This run uses the ASAP7 PDK with modified .lib files. The gates' delay, capacitance and power values were changed, so the results differ from those of the original ASAP7. The other PDK files (.lef, .gds, wire RC) are unchanged.

[src/rtl/alarm_pkg.sv]
// Shared types, default widths and the slot-extraction helper for the alarm block.
package alarm_pkg;

    localparam int unsigned DEF_DIGIT_W = 4;
    localparam int unsigned DEF_DIGITS  = 4;
    localparam int unsigned DEF_TIME_W  = DEF_DIGIT_W * DEF_DIGITS;

    // Upper bounds for the generic slot extractor; callers zero-extend into this width.
    localparam int unsigned MAX_SLOTS  = 16;
    localparam int unsigned MAX_TIME_W = 32;

    typedef enum logic [1:0] {
        StIdle,
        StRinging,
        StSnoozed
    } alarm_state_e;

    // Returns slot idx (time_w bits wide, zero-padded) from a packed slot vector.
    function automatic logic [MAX_TIME_W-1:0] slot_of(
        input logic [MAX_SLOTS*MAX_TIME_W-1:0] slots,
        input int unsigned                     idx,
        input int unsigned                     time_w
    );
        logic [MAX_SLOTS*MAX_TIME_W-1:0] sh;
        logic [MAX_TIME_W-1:0]           r;
        sh = slots >> (idx * time_w);
        r  = '0;
        for (int unsigned b = 0; b < MAX_TIME_W; b++) begin
            if (b < time_w) r[b] = sh[b];
        end
        return r;
    endfunction

endpackage

[src/rtl/alarm_ctrl_multi_match.sv]
// Per-slot comparators, match history and rising-edge trigger with lowest-index priority.
module alarm_ctrl_multi_match #(
    parameter int unsigned NUM_ALARMS = 4,
    parameter int unsigned TIME_W     = 16,
    parameter int unsigned SEL_W      = 2
) (
    input  logic                         clk,
    input  logic                         reset,
    input  logic [TIME_W-1:0]            current_time,
    input  logic [NUM_ALARMS*TIME_W-1:0] alarm_time,
    input  logic [NUM_ALARMS-1:0]        alarm_en,
    output logic                         trig_any,
    output logic [SEL_W-1:0]             trig_idx
);

    logic [NUM_ALARMS-1:0] match;
    logic [NUM_ALARMS-1:0] match_q;
    logic [NUM_ALARMS-1:0] trig;

    // Live equality of each enabled slot against the current time.
    always_comb begin
        match = '0;
        for (int i = 0; i < NUM_ALARMS; i++) begin
            match[i] = alarm_en[i] && (current_time == alarm_time[i*TIME_W +: TIME_W]);
        end
    end

    // Only a fresh match fires, so a dismissed alarm stays quiet for the rest of its minute.
    assign trig = match & ~match_q;

    // Lowest set index wins: scan downwards so the last hit is the smallest.
    always_comb begin
        trig_any = |trig;
        trig_idx = '0;
        for (int i = NUM_ALARMS - 1; i >= 0; i--) begin
            if (trig[i]) trig_idx = SEL_W'(i);
        end
    end

    // Match history for edge detection.
    always_ff @(posedge clk) begin
        if (reset) match_q <= '0;
        else       match_q <= match;
    end

endmodule

[src/rtl/alarm_ctrl_multi.sv]
// Multi-slot alarm controller: display mux, ring/snooze/timeout FSM and buzzer drive.
module alarm_ctrl_multi
    import alarm_pkg::*;
#(
    parameter  int unsigned DIGIT_W          = DEF_DIGIT_W,
    parameter  int unsigned DIGITS           = DEF_DIGITS,
    parameter  int unsigned NUM_ALARMS       = 4,
    parameter  int unsigned SNOOZE_MIN       = 9,
    parameter  int unsigned RING_TIMEOUT_MIN = 5,
    localparam int unsigned TIME_W           = DIGIT_W * DIGITS,
    localparam int unsigned SEL_W            = (NUM_ALARMS > 1) ? $clog2(NUM_ALARMS) : 1
) (
    input  logic                         clk,
    input  logic                         reset,
    input  logic [TIME_W-1:0]            current_time,
    input  logic [NUM_ALARMS*TIME_W-1:0] alarm_time,
    input  logic [NUM_ALARMS-1:0]        alarm_en,
    input  logic                         show_alarm,
    input  logic [SEL_W-1:0]             alarm_sel,
    input  logic                         tick_min,
    input  logic                         snooze,
    input  logic                         alarm_off,
    output logic [TIME_W-1:0]            display_time,
    output logic                         sound_alarm,
    output logic [SEL_W-1:0]             active_alarm,
    output logic                         snoozed
);

    localparam int unsigned RING_W = $clog2(RING_TIMEOUT_MIN + 1);
    localparam int unsigned SNZ_W  = $clog2(SNOOZE_MIN + 1);

    logic                            trig_any;
    logic [SEL_W-1:0]                trig_idx;
    logic [MAX_SLOTS*MAX_TIME_W-1:0] slots_ext;
    logic [TIME_W-1:0]               disp_d, disp_q;
    alarm_state_e                    state_d, state_q;
    logic [SEL_W-1:0]                act_d, act_q;
    logic [RING_W-1:0]               ring_d, ring_q;
    logic [SNZ_W-1:0]                snz_d, snz_q;
    logic                            sound_q, snoozed_q;
    int unsigned                     sel_u;

    alarm_ctrl_multi_match #(
        .NUM_ALARMS (NUM_ALARMS),
        .TIME_W     (TIME_W),
        .SEL_W      (SEL_W)
    ) u_match (
        .clk          (clk),
        .reset        (reset),
        .current_time (current_time),
        .alarm_time   (alarm_time),
        .alarm_en     (alarm_en),
        .trig_any     (trig_any),
        .trig_idx     (trig_idx)
    );

    // Display source select; an out-of-range slot index falls back to the live time.
    always_comb begin
        slots_ext = '0;
        slots_ext[NUM_ALARMS*TIME_W-1:0] = alarm_time;
        sel_u  = 32'(alarm_sel);
        disp_d = current_time;
        if (show_alarm && (sel_u < NUM_ALARMS)) begin
            disp_d = TIME_W'(slot_of(slots_ext, sel_u, TIME_W));
        end
    end

    // Next-state logic: dismiss beats snooze beats timeout; losing the active enable dismisses.
    always_comb begin
        state_d = state_q;
        act_d   = act_q;
        ring_d  = ring_q;
        snz_d   = snz_q;
        unique case (state_q)
            StIdle: begin
                if (trig_any) begin
                    state_d = StRinging;
                    act_d   = trig_idx;
                    ring_d  = '0;
                end
            end
            StRinging: begin
                if (!alarm_en[act_q] || alarm_off) begin
                    state_d = StIdle;
                end else if (snooze) begin
                    state_d = StSnoozed;
                    snz_d   = SNZ_W'(SNOOZE_MIN);
                end else if (tick_min) begin
                    ring_d = ring_q + 1'b1;
                    if (ring_d == RING_W'(RING_TIMEOUT_MIN)) state_d = StIdle;
                end
            end
            StSnoozed: begin
                if (!alarm_en[act_q] || alarm_off) begin
                    state_d = StIdle;
                end else if (trig_any && (trig_idx != act_q)) begin
                    state_d = StRinging;
                    act_d   = trig_idx;
                    ring_d  = '0;
                end else if (tick_min) begin
                    if (snz_q == SNZ_W'(1)) begin
                        state_d = StRinging;
                        ring_d  = '0;
                    end else begin
                        snz_d = snz_q - 1'b1;
                    end
                end
            end
            default: state_d = StIdle;
        endcase
    end

    // State, counters and registered output decodes of the next state.
    always_ff @(posedge clk) begin
        if (reset) begin
            state_q   <= StIdle;
            act_q     <= '0;
            ring_q    <= '0;
            snz_q     <= '0;
            disp_q    <= '0;
            sound_q   <= 1'b0;
            snoozed_q <= 1'b0;
        end else begin
            state_q   <= state_d;
            act_q     <= act_d;
            ring_q    <= ring_d;
            snz_q     <= snz_d;
            disp_q    <= disp_d;
            sound_q   <= (state_d == StRinging);
            snoozed_q <= (state_d == StSnoozed);
        end
    end

    assign display_time = disp_q;
    assign sound_alarm  = sound_q;
    assign active_alarm = act_q;
    assign snoozed      = snoozed_q;

endmodule

[config.mk]
export PLATFORM = asap7
export DESIGN_NAME = alarm_ctrl_multi
export DESIGN_NICKNAME = d
export VERILOG_FILES = /design/src/rtl/alarm_pkg.sv /design/src/rtl/alarm_ctrl_multi_match.sv /design/src/rtl/alarm_ctrl_multi.sv
export SDC_FILE = /design/constraint.sdc
export NUM_CORES = 1
export LEC_CHECK = 0
export ABC_AREA = 1
export ABC_CLOCK_PERIOD_IN_PS = 1657
export BUFFER_PORTS_ARGS = -buffer_cell BUFx2_ASAP7_75t_R
export CORE_MARGIN = 1
export CORE_UTILIZATION = 45
export CORNER = WC
export CTS_CLUSTER_DIAMETER = 40
export DETAILED_ROUTE_END_ITERATION = 10
export PLACE_DENSITY = 0.73
export SETUP_SLACK_MARGIN = 2.0
export SLEW_MARGIN = 5
export SYNTH_ARGS = -nofsm -noshare
export SYNTH_HDL_FRONTEND = slang
export SYNTH_SLANG_ARGS = --single-unit
export WC_NLDM_LIB_FILES = /design/modified/asap7sc7p5t_AO_RVT_SS_nldm_211120.lib /design/modified/asap7sc7p5t_INVBUF_RVT_SS_nldm_220122.lib /design/modified/asap7sc7p5t_OA_RVT_SS_nldm_211120.lib /design/modified/asap7sc7p5t_SIMPLE_RVT_SS_nldm_211120.lib /design/modified/asap7sc7p5t_SEQ_RVT_SS_nldm_220123.lib
[constraint.sdc]
# times in ps, capacitances in fF
create_clock -name clk -period 1657 [get_ports clk]
set_input_delay 165.7 -clock clk [delete_from_list [all_inputs] [get_ports clk]]
set_output_delay 165.7 -clock clk [all_outputs]
set_load 0.5 [all_outputs]
[asap7_excerpts/config.mk]
# Some lines of asap7/config.mk
# A value set with ?= is a default, which the design's own settings replace.
export DONT_USE_CELLS          = *x1p*_ASAP7* *xp*_ASAP7*
export DONT_USE_CELLS          += SDF* ICG*
export MIN_ROUTING_LAYER       ?= M2
export MIN_CLK_ROUTING_LAYER   ?= M4
export MAX_ROUTING_LAYER       ?= M7
[asap7_excerpts/tech.lef]
# Some lines of asap7/lef/asap7_tech_1x_201209.lef
LAYER M2
  TYPE ROUTING ;
  DIRECTION HORIZONTAL ;
  WIDTH 0.018 ;
  PITCH 0.045 0.036 ;
END M2
LAYER M3
  TYPE ROUTING ;
  DIRECTION VERTICAL ;
  PITCH 0.036 ;
  WIDTH 0.018 ;
END M3
LAYER M4
  TYPE ROUTING ;
  DIRECTION HORIZONTAL ;
  PITCH 0.048 ;
  WIDTH 0.024 ;
END M4
LAYER M5
  TYPE ROUTING ;
  DIRECTION VERTICAL ;
  PITCH 0.048 ;
  WIDTH 0.024 ;
END M5
LAYER M6
  TYPE ROUTING ;
  DIRECTION HORIZONTAL ;
  PITCH 0.064 ;
  WIDTH 0.032 ;
END M6
LAYER M7
  TYPE ROUTING ;
  DIRECTION VERTICAL ;
  PITCH 0.064 ;
  WIDTH 0.032 ;
  TYPE ROUTING ;
  DIRECTION VERTICAL ;
END M7
# Some lines of asap7/lef/asap7sc7p5t_28_R_1x_220121a.lef
SITE asap7sc7p5t
  CLASS CORE ;
  SIZE 0.054 BY 0.270 ;
END asap7sc7p5t
[asap7_excerpts/setRC.tcl]
# Some lines of asap7/setRC.tcl
# Resistance in kohm and capacitance in fF, per um of wire. Final timing uses extracted values instead.
set_layer_rc -layer M2 -resistance 4.62311E-02 -capacitance 1.84542E-01
set_layer_rc -layer M3 -resistance 3.63251E-02 -capacitance 1.53955E-01
set_layer_rc -layer M4 -resistance 2.03083E-02 -capacitance 1.89434E-01
set_layer_rc -layer M5 -resistance 1.93005E-02 -capacitance 1.71593E-01
set_layer_rc -layer M6 -resistance 1.18619E-02 -capacitance 1.76146E-01
set_layer_rc -layer M7 -resistance 1.25311E-02 -capacitance 1.47030E-01
set_wire_rc -signal -resistance 3.23151E-02 -capacitance 1.73323E-01
set_wire_rc -clock -resistance 5.13971E-02 -capacitance 1.44549E-01
[asap7_excerpts/modified/cells.lib]
/* modified .lib (not the original values) */
/* Excerpt of the modified library that the flow read. It holds, for a selection of cell families,
   the type with the most total area after synthesis (run 1). It also covers part of the worst setup
   path after synthesis (run 1). Delay tables are given for some arcs of that path, cut to the rows
   and columns near its slews and loads. Of an arc's conditions, only those that set its delay on
   the path are kept. The other tables are samples, cut to their first index points. Units and
   nominal conditions, the same in each file, are given once. Other cells, attributes and tables are
   omitted. */
/* /design/modified/asap7sc7p5t_AO_RVT_SS_nldm_211120.lib (modified) */
library (asap7sc7p5t_AO_RVT_SS_nldm_211120) {
  delay_model : table_lookup;
  capacitive_load_unit (1,ff);
  leakage_power_unit : "1pW";
  time_unit : "1ps";
  voltage_unit : "1V";
  nom_voltage : 0.63;
  lu_table_template (delay_template_7x7_x1) {
    variable_1 : input_net_transition;
    variable_2 : total_output_net_capacitance;
  }
  cell (AOI21x1_ASAP7_75t_R) {
    area : 0.11664;
    leakage_power () {
      value : 2025.82;
    }
    pin (Y) {
      direction : output;
      function : "(!A1 * !B) + (!A2 * !B)";
      timing () {
        related_pin : "A2";
        timing_sense : negative_unate;
        timing_type : combinational;
        cell_rise (delay_template_7x7_x1) {
          index_1 ("10, 20, 40");
          index_2 ("0.72, 1.44, 2.88, 5.76");
          values ( \
            "16.5793, 21.2948, 30.661, 49.2767", \
            "19.1985, 23.9128, 33.3348, 51.97", \
            "23.2989, 28.7611, 38.473, 57.1166" \
          );
        }
      }
    }
    pin (A1) {
      direction : input;
      capacitance : 0.792677;
    }
    pin (A2) {
      direction : input;
      capacitance : 0.681721;
    }
    pin (B) {
      direction : input;
      capacitance : 0.821089;
    }
  }
}
/* /design/modified/asap7sc7p5t_INVBUF_RVT_SS_nldm_220122.lib (modified) */
library (asap7sc7p5t_INVBUF_RVT_SS_nldm_211120) {
  lu_table_template (delay_template_7x7_x1) {
    variable_1 : input_net_transition;
    variable_2 : total_output_net_capacitance;
  }
  cell (BUFx2_ASAP7_75t_R) {
    area : 0.0729;
    leakage_power () {
      value : 1357.85;
    }
    pin (Y) {
      direction : output;
      function : "A";
    }
    pin (A) {
      direction : input;
      capacitance : 0.39507;
    }
  }
  cell (BUFx4f_ASAP7_75t_R) {
    area : 0.11664;
    pin (Y) {
      direction : output;
      function : "A";
      timing () {
        related_pin : "A";
        timing_sense : positive_unate;
        timing_type : combinational;
        cell_rise (delay_template_7x7_x1) {
          index_1 ("5, 10");
          index_2 ("2.88, 5.76, 11.52");
          values ( \
            "24.6259, 30.1919, 40.4414", \
            "26.476, 32.0437, 42.2914" \
          );
        }
      }
    }
    pin (A) {
      direction : input;
      capacitance : 0.739917;
    }
  }
  cell (INVx1_ASAP7_75t_R) {
    area : 0.04374;
    leakage_power () {
      value : 678.872;
    }
    pin (Y) {
      direction : output;
      function : "!A";
    }
    pin (A) {
      direction : input;
      capacitance : 0.399349;
    }
  }
  cell (INVx3_ASAP7_75t_R) {
    area : 0.0729;
    pin (Y) {
      direction : output;
      function : "!A";
      timing () {
        related_pin : "A";
        timing_sense : negative_unate;
        timing_type : combinational;
        cell_rise (delay_template_7x7_x1) {
          index_1 ("10, 20, 40, 80");
          index_2 ("1.44, 2.88");
          values ( \
            "14.539, 19.3217", \
            "19.1054, 24.9132", \
            "25.1779, 33.2496", \
            "32.8312, 44.0388" \
          );
        }
      }
    }
    pin (A) {
      direction : input;
      capacitance : 1.1331;
    }
  }
}
/* /design/modified/asap7sc7p5t_OA_RVT_SS_nldm_211120.lib (modified) */
library (asap7sc7p5t_OA_RVT_SS_nldm_211120) {
  lu_table_template (delay_template_7x7_x1) {
    variable_1 : input_net_transition;
    variable_2 : total_output_net_capacitance;
  }
  power_lut_template (power_template_7x7_x1) {
    variable_1 : input_transition_time;
    variable_2 : total_output_net_capacitance;
  }
  cell (OA21x2_ASAP7_75t_R) {
    area : 0.10206;
    leakage_power () {
      value : 2096.37;
    }
    pin (Y) {
      direction : output;
      function : "(A1 * B) + (A2 * B)";
      timing () {
        related_pin : "A1";
        timing_sense : positive_unate;
        timing_type : combinational;
        cell_rise (delay_template_7x7_x1) {
          index_1 ("5, 10");
          index_2 ("1.44, 2.88");
          values ( \
            "49.8255, 59.3992", \
            "52.3519, 61.9387" \
          );
        }
      }
      internal_power () {
        related_pin : "B";
        when : "(!A1 * A2)";
        rise_power (power_template_7x7_x1) {
          index_1 ("5, 10, 20");
          index_2 ("1.44, 2.88, 5.76");
          values ( \
            "0.141784, 0.148012, 0.153815", \
            "0.1398, 0.145809, 0.151712", \
            "0.136449, 0.141891, 0.147785" \
          );
        }
      }
    }
    pin (A1) {
      direction : input;
      capacitance : 0.477095;
    }
    pin (A2) {
      direction : input;
      capacitance : 0.504919;
    }
    pin (B) {
      direction : input;
      capacitance : 0.494395;
    }
  }
}
/* /design/modified/asap7sc7p5t_SIMPLE_RVT_SS_nldm_211120.lib (modified) */
library (asap7sc7p5t_SIMPLE_RVT_SS_nldm_211120) {
  lu_table_template (delay_template_7x7_x1) {
    variable_1 : input_net_transition;
    variable_2 : total_output_net_capacitance;
  }
  power_lut_template (power_template_7x7_x1) {
    variable_1 : input_transition_time;
    variable_2 : total_output_net_capacitance;
  }
  cell (AND3x1_ASAP7_75t_R) {
    area : 0.08748;
    leakage_power () {
      value : 1990.3;
    }
    pin (Y) {
      direction : output;
      function : "(A * B * C)";
      timing () {
        related_pin : "A";
        timing_sense : positive_unate;
        timing_type : combinational;
        cell_rise (delay_template_7x7_x1) {
          index_1 ("5, 10");
          index_2 ("0.72, 1.44");
          values ( \
            "50.1626, 59.288", \
            "52.0561, 61.1277" \
          );
        }
      }
    }
    pin (A) {
      direction : input;
      capacitance : 0.554155;
    }
    pin (B) {
      direction : input;
      capacitance : 0.516244;
    }
    pin (C) {
      direction : input;
      capacitance : 0.515446;
    }
  }
  cell (NAND2x1_ASAP7_75t_R) {
    area : 0.08748;
    leakage_power () {
      value : 683.333;
    }
    pin (Y) {
      direction : output;
      function : "(!A) + (!B)";
    }
    pin (A) {
      direction : input;
      capacitance : 0.924899;
    }
    pin (B) {
      direction : input;
      capacitance : 0.924444;
    }
  }
  cell (NAND2x2_ASAP7_75t_R) {
    area : 0.1458;
    pin (Y) {
      direction : output;
      function : "(!A) + (!B)";
      timing () {
        related_pin : "B";
        timing_sense : negative_unate;
        timing_type : combinational;
        cell_rise (delay_template_7x7_x1) {
          index_1 ("10, 20, 40");
          index_2 ("1.44, 2.88");
          values ( \
            "24.6227, 33.1951", \
            "30.6321, 38.9181", \
            "40.255, 51.1691" \
          );
        }
      }
    }
    pin (A) {
      direction : input;
      capacitance : 1.79122;
    }
    pin (B) {
      direction : input;
      capacitance : 1.91095;
    }
  }
  cell (NOR2x1_ASAP7_75t_R) {
    area : 0.08748;
    leakage_power () {
      value : 1650.09;
    }
    pin (Y) {
      direction : output;
      function : "(!A * !B)";
      internal_power () {
        related_pin : "B";
        rise_power (power_template_7x7_x1) {
          index_1 ("5, 10, 20");
          index_2 ("0.72, 1.44");
          values ( \
            "0.17011, 0.172586", \
            "0.165549, 0.168519", \
            "0.16187, 0.164285" \
          );
        }
      }
    }
    pin (A) {
      direction : input;
      capacitance : 0.78037;
    }
    pin (B) {
      direction : input;
      capacitance : 0.793193;
    }
  }
  cell (NOR3x1_ASAP7_75t_R) {
    area : 0.16038;
    pin (Y) {
      direction : output;
      function : "(!A * !B * !C)";
      timing () {
        related_pin : "B";
        timing_sense : negative_unate;
        timing_type : combinational;
        cell_fall (delay_template_7x7_x1) {
          index_1 ("20, 40");
          index_2 ("0.72, 1.44");
          values ( \
            "21.1698, 25.1239", \
            "28.4326, 33.0571" \
          );
        }
      }
    }
    pin (A) {
      direction : input;
      capacitance : 1.02642;
    }
    pin (B) {
      direction : input;
      capacitance : 0.994962;
    }
    pin (C) {
      direction : input;
      capacitance : 0.957513;
    }
  }
  cell (NOR3x2_ASAP7_75t_R) {
    area : 0.2916;
    pin (Y) {
      direction : output;
      function : "(!A * !B * !C)";
      timing () {
        related_pin : "A";
        timing_sense : negative_unate;
        timing_type : combinational;
        cell_fall (delay_template_7x7_x1) {
          index_1 ("40, 80");
          index_2 ("1.44, 2.88");
          values ( \
            "24.879, 30.3396", \
            "33.6698, 41.1692" \
          );
        }
      }
    }
    pin (A) {
      direction : input;
      capacitance : 2.07786;
    }
    pin (B) {
      direction : input;
      capacitance : 2.02254;
    }
    pin (C) {
      direction : input;
      capacitance : 1.85937;
    }
  }
  cell (OR3x1_ASAP7_75t_R) {
    area : 0.08748;
    leakage_power () {
      value : 1718.49;
    }
    pin (Y) {
      direction : output;
      function : "(A) + (B) + (C)";
      timing () {
        related_pin : "A";
        timing_sense : positive_unate;
        timing_type : combinational;
        cell_rise (delay_template_7x7_x1) {
          index_1 ("5, 10, 20");
          index_2 ("0.72, 1.44, 2.88");
          values ( \
            "23.6785, 29.6771, 41.1717", \
            "25.8251, 31.8532, 43.4019", \
            "30.106, 36.1021, 47.5196" \
          );
        }
      }
    }
    pin (A) {
      direction : input;
      capacitance : 0.389917;
    }
    pin (B) {
      direction : input;
      capacitance : 0.362741;
    }
    pin (C) {
      direction : input;
      capacitance : 0.363111;
    }
  }
  cell (XOR2x1_ASAP7_75t_R) {
    area : 0.17496;
    pin (Y) {
      direction : output;
      function : "(A * !B) + (!A * B)";
      timing () {
        related_pin : "A";
        timing_sense : positive_unate;
        timing_type : combinational;
        when : "!B";
        cell_rise (delay_template_7x7_x1) {
          index_1 ("10, 20, 40");
          index_2 ("0.72, 1.44, 2.88");
          values ( \
            "29.2239, 34.7436, 45.2752", \
            "33.1771, 38.6312, 49.1225", \
            "39.9455, 45.3698, 55.8171" \
          );
        }
      }
    }
    pin (A) {
      direction : input;
      capacitance : 0.957154;
    }
    pin (B) {
      direction : input;
      capacitance : 0.962384;
    }
  }
  cell (XOR2x2_ASAP7_75t_R) {
    area : 0.16038;
    leakage_power () {
      value : 3785.26;
    }
    pin (Y) {
      direction : output;
      function : "(A * !B) + (!A * B)";
    }
    pin (A) {
      direction : input;
      capacitance : 0.576133;
    }
    pin (B) {
      direction : input;
      capacitance : 0.612786;
    }
  }
}
/* /design/modified/asap7sc7p5t_SEQ_RVT_SS_nldm_220123.lib (modified) */
library (asap7sc7p5t_SEQ_RVT_SS_nldm_220123) {
  lu_table_template (delay_template_7x7) {
    variable_1 : input_net_transition;
    variable_2 : total_output_net_capacitance;
  }
  power_lut_template (passive_power_template_7x1) {
    variable_1 : input_transition_time;
  }
  cell (DFFHQNx1_ASAP7_75t_R) {
    area : 0.2916;
    leakage_power () {
      value : 3588.99;
    }
    pin (QN) {
      direction : output;
      function : "IQN";
      timing () {
        related_pin : "CLK";
        timing_sense : non_unate;
        timing_type : rising_edge;
        cell_rise (delay_template_7x7) {
          index_1 ("5, 10");
          index_2 ("0.72, 1.44");
          values ( \
            "88.1837, 97.9644", \
            "90.4966, 100.271" \
          );
        }
      }
    }
    pin (CLK) {
      direction : input;
      capacitance : 0.464504;
      internal_power () {
        when : "(!D * !QN)";
        fall_power (passive_power_template_7x1) {
          index_1 ("5, 10, 20");
          values ( \
            "0.401659, 0.399787, 0.396141" \
          );
        }
      }
    }
    pin (D) {
      direction : input;
      capacitance : 0.545715;
    }
    ff (IQN,IQNN) {
      clocked_on : "CLK";
      next_state : "!D";
    }
  }
}
(results with the modified .lib)
# Yosys cells after proc, flatten, opt, wreduce, memory -nomap -nowiden

Index checks and enable logic that the tools add are counted.

Bitwise logic cells: 2
Reductions and logical operators: 15
Shift operators: 1
Mux-type cells: 37
Equal/unequal tests: 23
Order comparisons: 1
Add/subtract/negate cells: 2

Operators with widths:

| cell                  | number |
|---|---|
| $eq A16 B16 Y1        | 4 |
| $shr A64 B6 Y16       | 1 |
| $mux W2               | 16 |
| $mux W3               | 8 |
| $mux W4               | 6 |
| $ne A2 B2 Y1 const B  | 10 |
| $mux W16              | 1 |
| $pmux W3 S3           | 1 |
| $pmux W4 S2           | 1 |
| $reduce_and A8 Y1     | 1 |
| $reduce_and A7 Y1     | 1 |
| $ne A3 B3 Y1 const B  | 2 |
| $pmux W2 S3           | 1 |
| $logic_and A1 B1 Y1   | 5 |
| $and A4 B4 Y4         | 1 |
| $eq A2 B1 Y1 const B  | 2 |
| $eq A2 B2 Y1 const B  | 2 |
| $eq A4 B1 Y1 const B  | 1 |
| $not A4 Y4            | 1 |
| $pmux W2 S2           | 1 |
| $reduce_and A4 Y1     | 1 |
| $reduce_bool A2 Y1    | 2 |
| $reduce_or A4 Y1      | 1 |
| $sub A4 B1 Y4 const B | 1 |
| 10 further kinds      | 10 |

Word-level logic and storage cells: 89
Flip-flop bits (word level): 33
Bits of input ports: 92
Output and inout port bits: 20

# Depth between registers and ports, before layout

Gate-level depths: netlist (run 1).

Depth in word-level cells: 13
Gate-level depth with buffers: 18
Gate-level depth less buffers: 17

# Modules after synthesis

From an unflattened synthesis (run 1), not the netlist that was laid out.

Cells, all modules: 526
Area total of the unflattened synthesis: 56.629 um^2

By module, submodules not included:

| module                 | area each (um^2) | cells an instance | seq. area each (um^2) | instances |
|---|---|---|---|---|
| alarm_ctrl_multi       | 33.213           | 301               | 7.873                 | 1 |
| alarm_ctrl_multi_match | 23.415           | 225               | 1.166                 | 1 |

# Worst setup path after synthesis (run 1)

OpenSTA, ideal clock, no wires.

Path type: input-to-reg
Start point: input port current_time[12]
End point: register ring_q[0]
Slack: 965.4 ps
Arrival: 654.0 ps
Library setup time: 37.6 ps
Required time: 1619.4 ps
Stages on the path: 16
Path through: BUFx4f > XOR2x1 > NOR2x1 > NAND2x2 > NOR3x2 > INVx3 > NOR3x1 > AOI21x1 > INVx2 > AOI21x1 > NOR2x1 > AOI21x1 > NOR2x2 > AOI21x1 > NOR2x1 > NOR2x2

Cells in the longest elaborated chain, start to end: 12
Elaborated cells between the ends (all ways): 23
Classes of those cells: 8 x eq/ne; 7 x mux; 1 x bitwise; 7 x reduce/logical

RTL lines:

| item                  | line                         | text |
|---|---|---|
| from (decl)           | alarm_ctrl_multi.sv:15       | `input logic [TIME_W-1:0] current_time,` |
| $eq A16 B16 Y1        | alarm_ctrl_multi_match.sv:24 | `match[i] = alarm_en[i] && (current_time == alarm_time[i*TIME_W +: TIME_W]);` |
| $logic_and A1 B1 Y1   | alarm_ctrl_multi_match.sv:24 |  |
| $and A4 B4 Y4 (*)     | alarm_ctrl_multi_match.sv:29 | `assign trig = match & ~match_q;` |
| $mux W2 (4 in series) | alarm_ctrl_multi_match.sv:36 | `if (trig[i]) trig_idx = SEL_W'(i);` |
| $ne A2 B2 Y1          | alarm_ctrl_multi.sv:96       | `end else if (trig_any && (trig_idx != act_q)) begin` |
| $logic_and A1 B1 Y1   | alarm_ctrl_multi.sv:96       |  |
| $mux W3               | alarm_ctrl_multi.sv:96       |  |
| $mux W3               | alarm_ctrl_multi.sv:94       | `if (!alarm_en[act_q] \|\| alarm_off) begin` |
| $pmux W3 S3           | alarm_ctrl_multi.sv:74       | `unique case (state_q)` |
| to (signal assigned)  | alarm_ctrl_multi.sv:126      | `ring_q <= ring_d;` |
| to (decl)             | alarm_ctrl_multi.sv:38       | `logic [RING_W-1:0] ring_d, ring_q;` |

Mark *: on every way between the ends. The rest lies on a longest branch, timed or not. The select of a mux whose other input is x is not followed.
A chain may end at the register's enable or synchronous reset.

# Worst setup path in the final report (run 1)

Start point: input port current_time[14]
End point: register ring_q[0]

The elaborated chain is that of the path after synthesis.

# The excerpt's cells in the synthesized netlist (run 1)

Cells by type:

| cell type        | number | area (um^2) |
|---|---|---|
| DFFHQNx1         | 31     | 9.040 |
| OA21x2           | 73     | 7.450 |
| NOR2x1           | 82     | 7.173 |
| NOR3x1           | 35     | 5.613 |
| INVx1            | 116    | 5.074 |
| XOR2x2           | 28     | 4.491 |
| AOI21x1          | 31     | 3.616 |
| NAND2x1          | 26     | 2.274 |
| BUFx2            | 31     | 2.260 |
| XOR2x1           | 11     | 1.925 |
| OR3x1            | 20     | 1.750 |
| AND3x1           | 15     | 1.312 |
| NAND2x2          | 4      | 0.583 |
| INVx3            | 5      | 0.364 |
| NOR3x2           | 1      | 0.292 |
| BUFx4f           | 2      | 0.233 |
| other types (22) | 138    | 16.519 |
| total            | 649    | 69.969 |

# Worst setup path after synthesis (run 1), arc by arc

OpenSTA, ideal clock, no wires.

Path type: input-to-reg
Input arrival: 165.7 ps

Arc by arc:

| cell type | timing arc | edges        | input transition (ps) | fanout | load (fF) | arc delay (ps) |
|---|---|---|---|---|---|---|
| BUFx4f    | A to Y     | rise to rise | 0.0                   | 7      | 5.01      | 26.9 |
| XOR2x1    | A to Y     | rise to rise | 25.2                  | 1      | 0.79      | 35.5 |
| NOR2x1    | B to Y     | rise to fall | 27.6                  | 2      | 2.31      | 28.4 |
| NAND2x2   | B to Y     | fall to rise | 33.7                  | 1      | 2.08      | 41.7 |
| NOR3x2    | A to Y     | rise to fall | 48.1                  | 3      | 2.53      | 31.1 |
| INVx3     | A to Y     | fall to rise | 33.4                  | 1      | 0.97      | 20.8 |
| NOR3x1    | B to Y     | rise to fall | 23.2                  | 1      | 0.82      | 22.9 |
| AOI21x1   | B to Y     | fall to rise | 33.4                  | 3      | 2.45      | 35.6 |
| INVx2     | A to Y     | rise to fall | 52.8                  | 3      | 1.95      | 32.2 |
| AOI21x1   | A2 to Y    | fall to rise | 33.3                  | 1      | 0.76      | 22.2 |
| NOR2x1    | A to Y     | rise to fall | 35.9                  | 2      | 1.27      | 27.9 |
| AOI21x1   | A2 to Y    | fall to rise | 27.6                  | 2      | 2.41      | 32.2 |
| NOR2x2    | B to Y     | rise to fall | 47.4                  | 3      | 2.15      | 26.9 |
| AOI21x1   | A2 to Y    | fall to rise | 35.4                  | 6      | 4.42      | 47.3 |
| NOR2x1    | B to Y     | rise to fall | 75.7                  | 1      | 1.50      | 37.4 |
| NOR2x2    | A to Y     | fall to rise | 37.1                  | 1      | 0.55      | 19.4 |

Arrival: 654.0 ps
Required time: 1619.4 ps
Slack: 965.4 ps

(results with the modified .lib)
==> results.ini, run 1 <==
[status]
status=finished clean

[global_route]
grt_pass1_wl_um=2737
top_usage_layer=M2
grt_usage_pct=10.45
use_m3_pct=20.75
m2_usage_pct=23.52
use_m4_pct=3.678
grt_remaining_overflow=0
grt_max_degree=34
grt_pass1_vias=5388

[sta]
final.setup.tns_ps=0
final_max_slew_viol_count=0
period_share_pct=42.32
max_slew_margin_pct=9.694
fin_skew_ps=7.595
finalCriticalPeriod_ps=701.2
hold_viol=0
setup-violations-final=0
rsz0062_at_grt=no
holdWs_ps=116.1
fmax_mhz=1426
tightestPinTransition_ps=289.0

[hold_path]
hp-class=in2reg

[placed_design]
dp_hpwl_um=1503
place_congestion=0.6209
portBuffers=111
placed_cell_area_um2=76.87

[clocking]
postCtsSetupBuffers=0
cts_tree=done
htreeDepth=2
clk_pin_slew_worst_paths_ps=39
clock_sinks=31
cts-root-buf=BUFx4
clk_latency_ps=88
cts_resized=0
ctsHoldBuffers=0
cts_max_path_buffers=2
numCtsBuffers=5

[yosys]
synth_flop_cell=DFFHQNx1
synth.ff_latch_count=31
synthAdderAreaFrac_pct=0
synth_top_area_share_pct=12.92
yosys_warnings=1
synth_compound_area_share_pct=27.23
synth_xor_area_share_pct=9.856
synth_area_per_cell_um2=0.1078
synth_async_sr_flop_share_pct=0
syn_nets=741
ys_top_cells_by_area=DFFHQNx1, OA21x2, NOR2x1, NOR3x1, INVx1
synth_top_area_cell=DFFHQNx1
syn_inst=649
synth.distinct_cells=38
synth_seq_area_share_pct=12.92
synth_comb_area_leader=simple AND/OR/NAND/NOR gates
synth_simple_gate_area_share_pct=33.88
syn-cell-area_um2=69.97

[die]
io_pins=112
die_x_um=14.47
die_h_um=14.47
core_area_um2=150.9
row_count=45
initial_utilization_pct=46.37
die_area_um2=209.4

[setup_path]
crit_type=in2reg
cpMostUsedCell=NOR2x2
cp-end-kind=flip-flop
cp_num_buf_inv=3
crit_path_top_delay_cell=BUFx2
crit_fanout=9
cpPeakStageDelay_ps=53
cp_data_arrival_time_ps=765
startpoint_type=input pin
worst-endpoint-required_ps=1721
path_delay_family=simple AND/OR/NAND/NOR gates
crit_chain=BUFx2 -> INVx5 -> NOR2x2 -> AOI21x1 -> NAND2x2 -> NOR2x1 -> NAND2x1 -> NOR3x1 -> NOR2x2 -> INVx3 -> NOR3x1 -> NOR2x1 -> AOI21x1 -> NOR2x2 -> AOI21x1 -> NOR2x1 -> NOR2x2

[layout]
nets=820
nFillCells=786
fin_area_um2=78.11
num_antenna_cells=0
syn_to_final_growth_pct=11.63
finalCoreUtilization_pct=51.76
drive_gt1_share_pct=42.39

[pwr]
power_density_mw_per_mm2=749.5
irDropWorstVdd_mv=0.4055
p_leak_nw=875.6

[drt]
routed_wl_um=1775
dr.pass1.iters=4
drc=0
drt-vias-per-instance=6.874
post_drt_wl_per_cell_um=2.167
ant_nets=0
first_iter_violations=93
via_count=5630

[job]
max_cap_viol_count=0

layout make-up:
class                           count  area [um^2]  share of cell area (%)
Clock buffer                        7       0.9185                   1.176
Multi-Input combinational cell    430        49.66                   63.58
Inverter                          148        7.305                   9.352
Timing Repair Buffer              112        8.238                   10.55
Tap cell                           90        2.624                   3.360
Clock inverter                      1       0.3208                  0.4107
Sequential cell                    31        9.040                   11.57
worst reg2reg max path, stage by stage, from the launching register on:
cell and delay [ps]:
DFFHQNx1 125, OA21x2 78, OA21x2 53, INVx1 21, AOI21x1 22, INVx1 46
OAI21x1 46, AND3x1 106, INVx1 74, AOI211x1 33, INVx1 30, AOI21x1 20
stage by stage:
step / cells / power [W] / worst slack (ps)
detailed placement: 811 / 0.00004412 / 853.3
global route: 819 / 0.00006078 / 927.5
global placement: 811 / 0.00004392 / 874.5
floorplan: 649 / 0.00003811 / 965.4
finish: 819 / 0.00005854 / 955.8
CTS: 819 / 0.00005865 / 955.7
kinds of logic (layout without fill, tap and decap cells):
| group | after synthesis | count (layout) |
|---|---|---|
| AND/OR/NAND/NOR | 224 | 224 |
| buffers and inverters | 188 | 268 |
| AO/OA/AOI/OAI | 164 | 164 |
| XOR/XNOR | 42 | 42 |
| flip-flops | 31 | 31 |
layer usage:
metal / wire length, um / share of wire [%]
M5: 61 / 3.4
M7: 0 / 0
M4: 237 / 13
M6: 0 / 0
M2: 638 / 36
M3: 838 / 47
path summary, 6_finish.rpt:
path                                                   start                      to  slack (ps)  cells past startpoint
worst max-delay path                        current_time[14]  ring_q[0]$_SDFFE_PP0P_         956                     17
worst min-delay path                                   reset   snz_q[0]$_SDFFE_PP0P_         116                      2
worst max register to register  active_alarm[0]$_SDFFE_PP0P_   snz_q[0]$_SDFFE_PP0P_         982                     11
worst min register to register         snz_q[3]$_SDFFE_PP0P_   snz_q[3]$_SDFFE_PP0P_         126                      2
sequential cells by signal (all words and copies together) (netlist names):
register / cells
display_time: 16
snz_q: 4
u_match.match_q: 4
ring_q: 3
active_alarm: 2
sound_alarm: 1
state_q: 1
cells in the mapped netlist (all sizes together) (4+ instances only):
library cell and instances:
INV 148, NOR2 97, OA21 73, BUF 40
XOR2 39, NOR3 36, AOI21 31, DFFHQN 31
NAND2 30, OR3 20, OA211 18, AOI22 17
AND3 15, AND2 11, OR4 9, AOI211 8
AO21 7, OAI21 4
cell usage in the layout, fill, tap and decap left out, types with 8 or more instances in the layout:
cell type,n
OR3x1,20
OA21x2,73
DFFHQNx1,31
AND2x2,11
NOR2x1,82
XOR2x2,28
AND3x1,15
AOI22x1,17
OR4x1,9
OA211x2,18
INVx1,115
AOI21x1,31
NOR3x1,35
AOI211x1,8
INVx2,22
BUFx2,111
XOR2x1,11
NOR2x2,15
NAND2x1,26
power breakdown:
part / switching [W] / internal, W / total, W
clock network: 0.00000699 / 0.00000782 / 0.0000148
logic: 0.0000136 / 0.0000131 / 0.0000274
registers: 0.000000149 / 0.0000161 / 0.0000163
Note: power is estimated with default switching activity, not from simulation.
==> run 2: changes to the inputs <==
--- a/config.mk
+++ b/config.mk
@@ -6,14 +6,14 @@
 export NUM_CORES = 1
 export LEC_CHECK = 0
 export ABC_AREA = 1
-export ABC_CLOCK_PERIOD_IN_PS = 1657
+export ABC_CLOCK_PERIOD_IN_PS = 620
 export BUFFER_PORTS_ARGS = -buffer_cell BUFx2_ASAP7_75t_R
 export CORE_MARGIN = 1
 export CORE_UTILIZATION = 45
 export CORNER = WC
 export CTS_CLUSTER_DIAMETER = 40
 export DETAILED_ROUTE_END_ITERATION = 10
-export PLACE_DENSITY = 0.73
+export PLACE_DENSITY = 0.75
 export SETUP_SLACK_MARGIN = 2.0
 export SLEW_MARGIN = 5
 export SYNTH_ARGS = -nofsm -noshare
==> constraint.sdc (replaced) <==
# times in ps, capacitances in fF
create_clock -name clk -period 620 [get_ports clk]
set_input_delay 62 -clock clk [delete_from_list [all_inputs] [get_ports clk]]
set_output_delay 62 -clock clk [all_outputs]
set_load 0.5 [all_outputs]
(results with the modified .lib)
==> run 2 against run 1 <==
  * The run now ends with setup timing unresolved
  * Routed wire length increased by 2.3%
  * Cell count grew 8.8%
  * Combinational power increased to 3.1 times the previous value
  * Design area increased by 14%
  * First-iteration DRC count down 22%
  * Core utilization is 7.0 points higher
  * Sequential share of layout area is 1.4 points lower
  * Power rose to 2.9 times the previous value
  * Clock skew down 1.1 ps
  * Largest cell class unchanged
==> results.ini, run 2 (synthesis results as in run 1) <==
[die]
core_area_um2=150.9  ; unchanged
io_pins=112  ; unchanged
die_x_um=14.47  ; unchanged
row_count=45  ; unchanged
die_h_um=14.47  ; unchanged
die_area_um2=209.4  ; unchanged
initial_utilization_pct=46.37  ; unchanged

[setup_path]
startpoint_type=flip-flop
cp.depth=15  ; -2
crit_fanout=6  ; -3
path_delay_family=simple AND/OR/NAND/NOR gates
crit_type=reg2reg
crit_path_top_delay_cell=DFFHQNx1
cpPeakStageDelay_ps=120  ; +67 ps
crit_chain=NAND2x1 -> NOR2x1 -> NAND2x1 -> NOR3x1 -> INVx2 -> NOR3x1 -> NOR2x1 -> INVx2 -> AOI21x1 -> XOR2x2 -> AOI21x1 -> NOR2x2 -> AOI21x1 -> NOR2x1 -> NOR2x2
cp-end-kind=flip-flop
cp_num_buf_inv=2  ; -1
cp_data_arrival_time_ps=692  ; -73 ps
worst-endpoint-required_ps=683  ; -1039 ps
ff2ff_path_depth=15  ; +4

[pwr]
p_leak_nw=1062  ; +21%
power_density_mw_per_mm2=1898  ; +150%
fin_total_pwr_w=0.0001683  ; +190%
irDropWorstVdd_mv=0.8008  ; +97%

[drt]
first_iter_violations=73  ; -22%
ant_nets=0  ; unchanged
via_count=5931  ; +5.3%
drc=0  ; unchanged
routed_wl_um=1816  ; +2.3%
dr.pass1.iters=5  ; +1
post_drt_wl_per_cell_um=2.038  ; -6.0%
drt-vias-per-instance=6.657  ; -3.2%

[global_route]
grt_pass1_vias=5614  ; +4.2%
grt_remaining_overflow=0  ; unchanged
grt_usage_pct=10.75  ; +0.29 points
grt_pass1_wl_um=2819  ; +3.0%
grt_max_degree=33  ; -2.9%

[layout]
mostFrequentLayoutCell=BUFx2
largest_reg_flops=16  ; unchanged
most-common-layout-cells=BUFx2, INVx1, NOR2x1
syn_to_final_growth_pct=26.76
drive_gt1_share_pct=48.31  ; +5.9 points
nets=892  ; +8.8%
finalCoreUtilization_pct=58.77  ; +7.0 points
finalNonFillerCells=891  ; +8.8%
num_antenna_cells=0  ; unchanged

[clocking]
clk_pin_slew_worst_paths_ps=39  ; about the same
cts_max_path_buffers=2  ; unchanged
cts_tree=done
numCtsBuffers=5  ; unchanged
cts-root-buf=BUFx4
htreeDepth=2  ; unchanged
clock_sinks=31  ; unchanged
clk_latency_ps=88  ; about the same

[sta]
hold_viol=0  ; unchanged
finalCriticalPeriod_ps=629.6
rsz0062_at_grt=yes
post-route-worst-setup-slack_ps=-9.620  ; -965.5 ps
tightestPinTransition_ps=286.5  ; -2.515 ps
fin_skew_ps=6.454  ; -1.142 ps
max_slew_margin_pct=10.48  ; +0.79 points
period_share_pct=101.6
final_max_slew_viol_count=0  ; unchanged
setup-violations-final=3  ; +3
holdWs_ps=15.24  ; -100.9 ps
fmax_mhz=1588

[placed_design]
pre_cts_slack_ps=-46.40  ; -899.7 ps
portBuffers=111  ; unchanged
dp_hpwl_um=1545  ; +2.8%
placedCellCount=881  ; +8.6%
place_congestion=0.6191  ; -0.29%

[status]
violations=setup timing
status=finished, violations left

[job]
max_cap_viol_count=0  ; unchanged

[hold_path]
hp-class=in2reg
min_delay_path_depth=2  ; unchanged

[run 2: cell count changes in the layout (fill, tap and decap cells not counted), sizes merged]
cell,delta
BUF,+72
[run 2: worst paths after layout]
path | start | end | slack [ps]
worst max register to register | u_match.match_q[2]$_SDFF_PP0_ | ring_q[2]$_SDFFE_PP0P_ | -10
worst min-delay path | reset | snz_q[1]$_SDFFE_PP0P_ | 15
worst max-delay path | u_match.match_q[2]$_SDFF_PP0_ | ring_q[2]$_SDFFE_PP0P_ | -10
worst min register to register | snz_q[3]$_SDFFE_PP0P_ | snz_q[3]$_SDFFE_PP0P_ | 129
[run 2: metal layers]
layer,vias to the layer above,global-route usage (%),wire length [um]
M3,413,21.54,856
M1,2361,-,-
M4,67,3.640,216
M2,3090,23.86,672
M7,-,0,0
M5,0,3.104,71
M6,0,0,0
[run 2: timing repair]
item | 4_1_cts | 5_1_grt
resized for setup | 3 | 2
pin swaps | 5 | 6
gates cloned | 0 | 0
setup buffers | 0 | 2
hold buffers | 0 | 0
endpoints found under the setup margin | 7 | 9
[run 2: through the flow]
| stage | setup TNS (ps) | instance area [um^2] |
|---|---|---|
| after global routing | -203.6 | 88.69 |
| after CTS | -46.41 | 88.37 |
| final | -26.43 | 88.69 |
| after detailed placement | -265.3 | 87.09 |
| after floorplan | 0 | 69.98 |
| after global placement | -171.1 | 87.09 |
[run 2: layout make-up]
class,instances,area (um^2)
clock buffers,7,0.9185
clock inverters,1,0.3208
fillers,813,62.21
inverters,148,7.377
multi-input cells,430,49.67
flip-flops and latches,31,9.040
well taps,90,2.624
repair buffers,184,18.74
[run 2: power breakdown]
part           internal (W)  total [W]  switching, W  leakage [nW]
combinational     0.0000456  0.0000849     0.0000383           952
clock             0.0000209  0.0000400     0.0000190          13.9
sequential        0.0000429  0.0000435   0.000000428          95.9
[run 2: worst register-to-register path, delay by kind of cell (launching register included)]
family	cells	stage delay, ps
and+or+nand+nor	9	285
DFF	1	120
AOI/OAI and AO/OA	3	102
xor gates and xnor gates	1	54
buffers and inverters	2	44
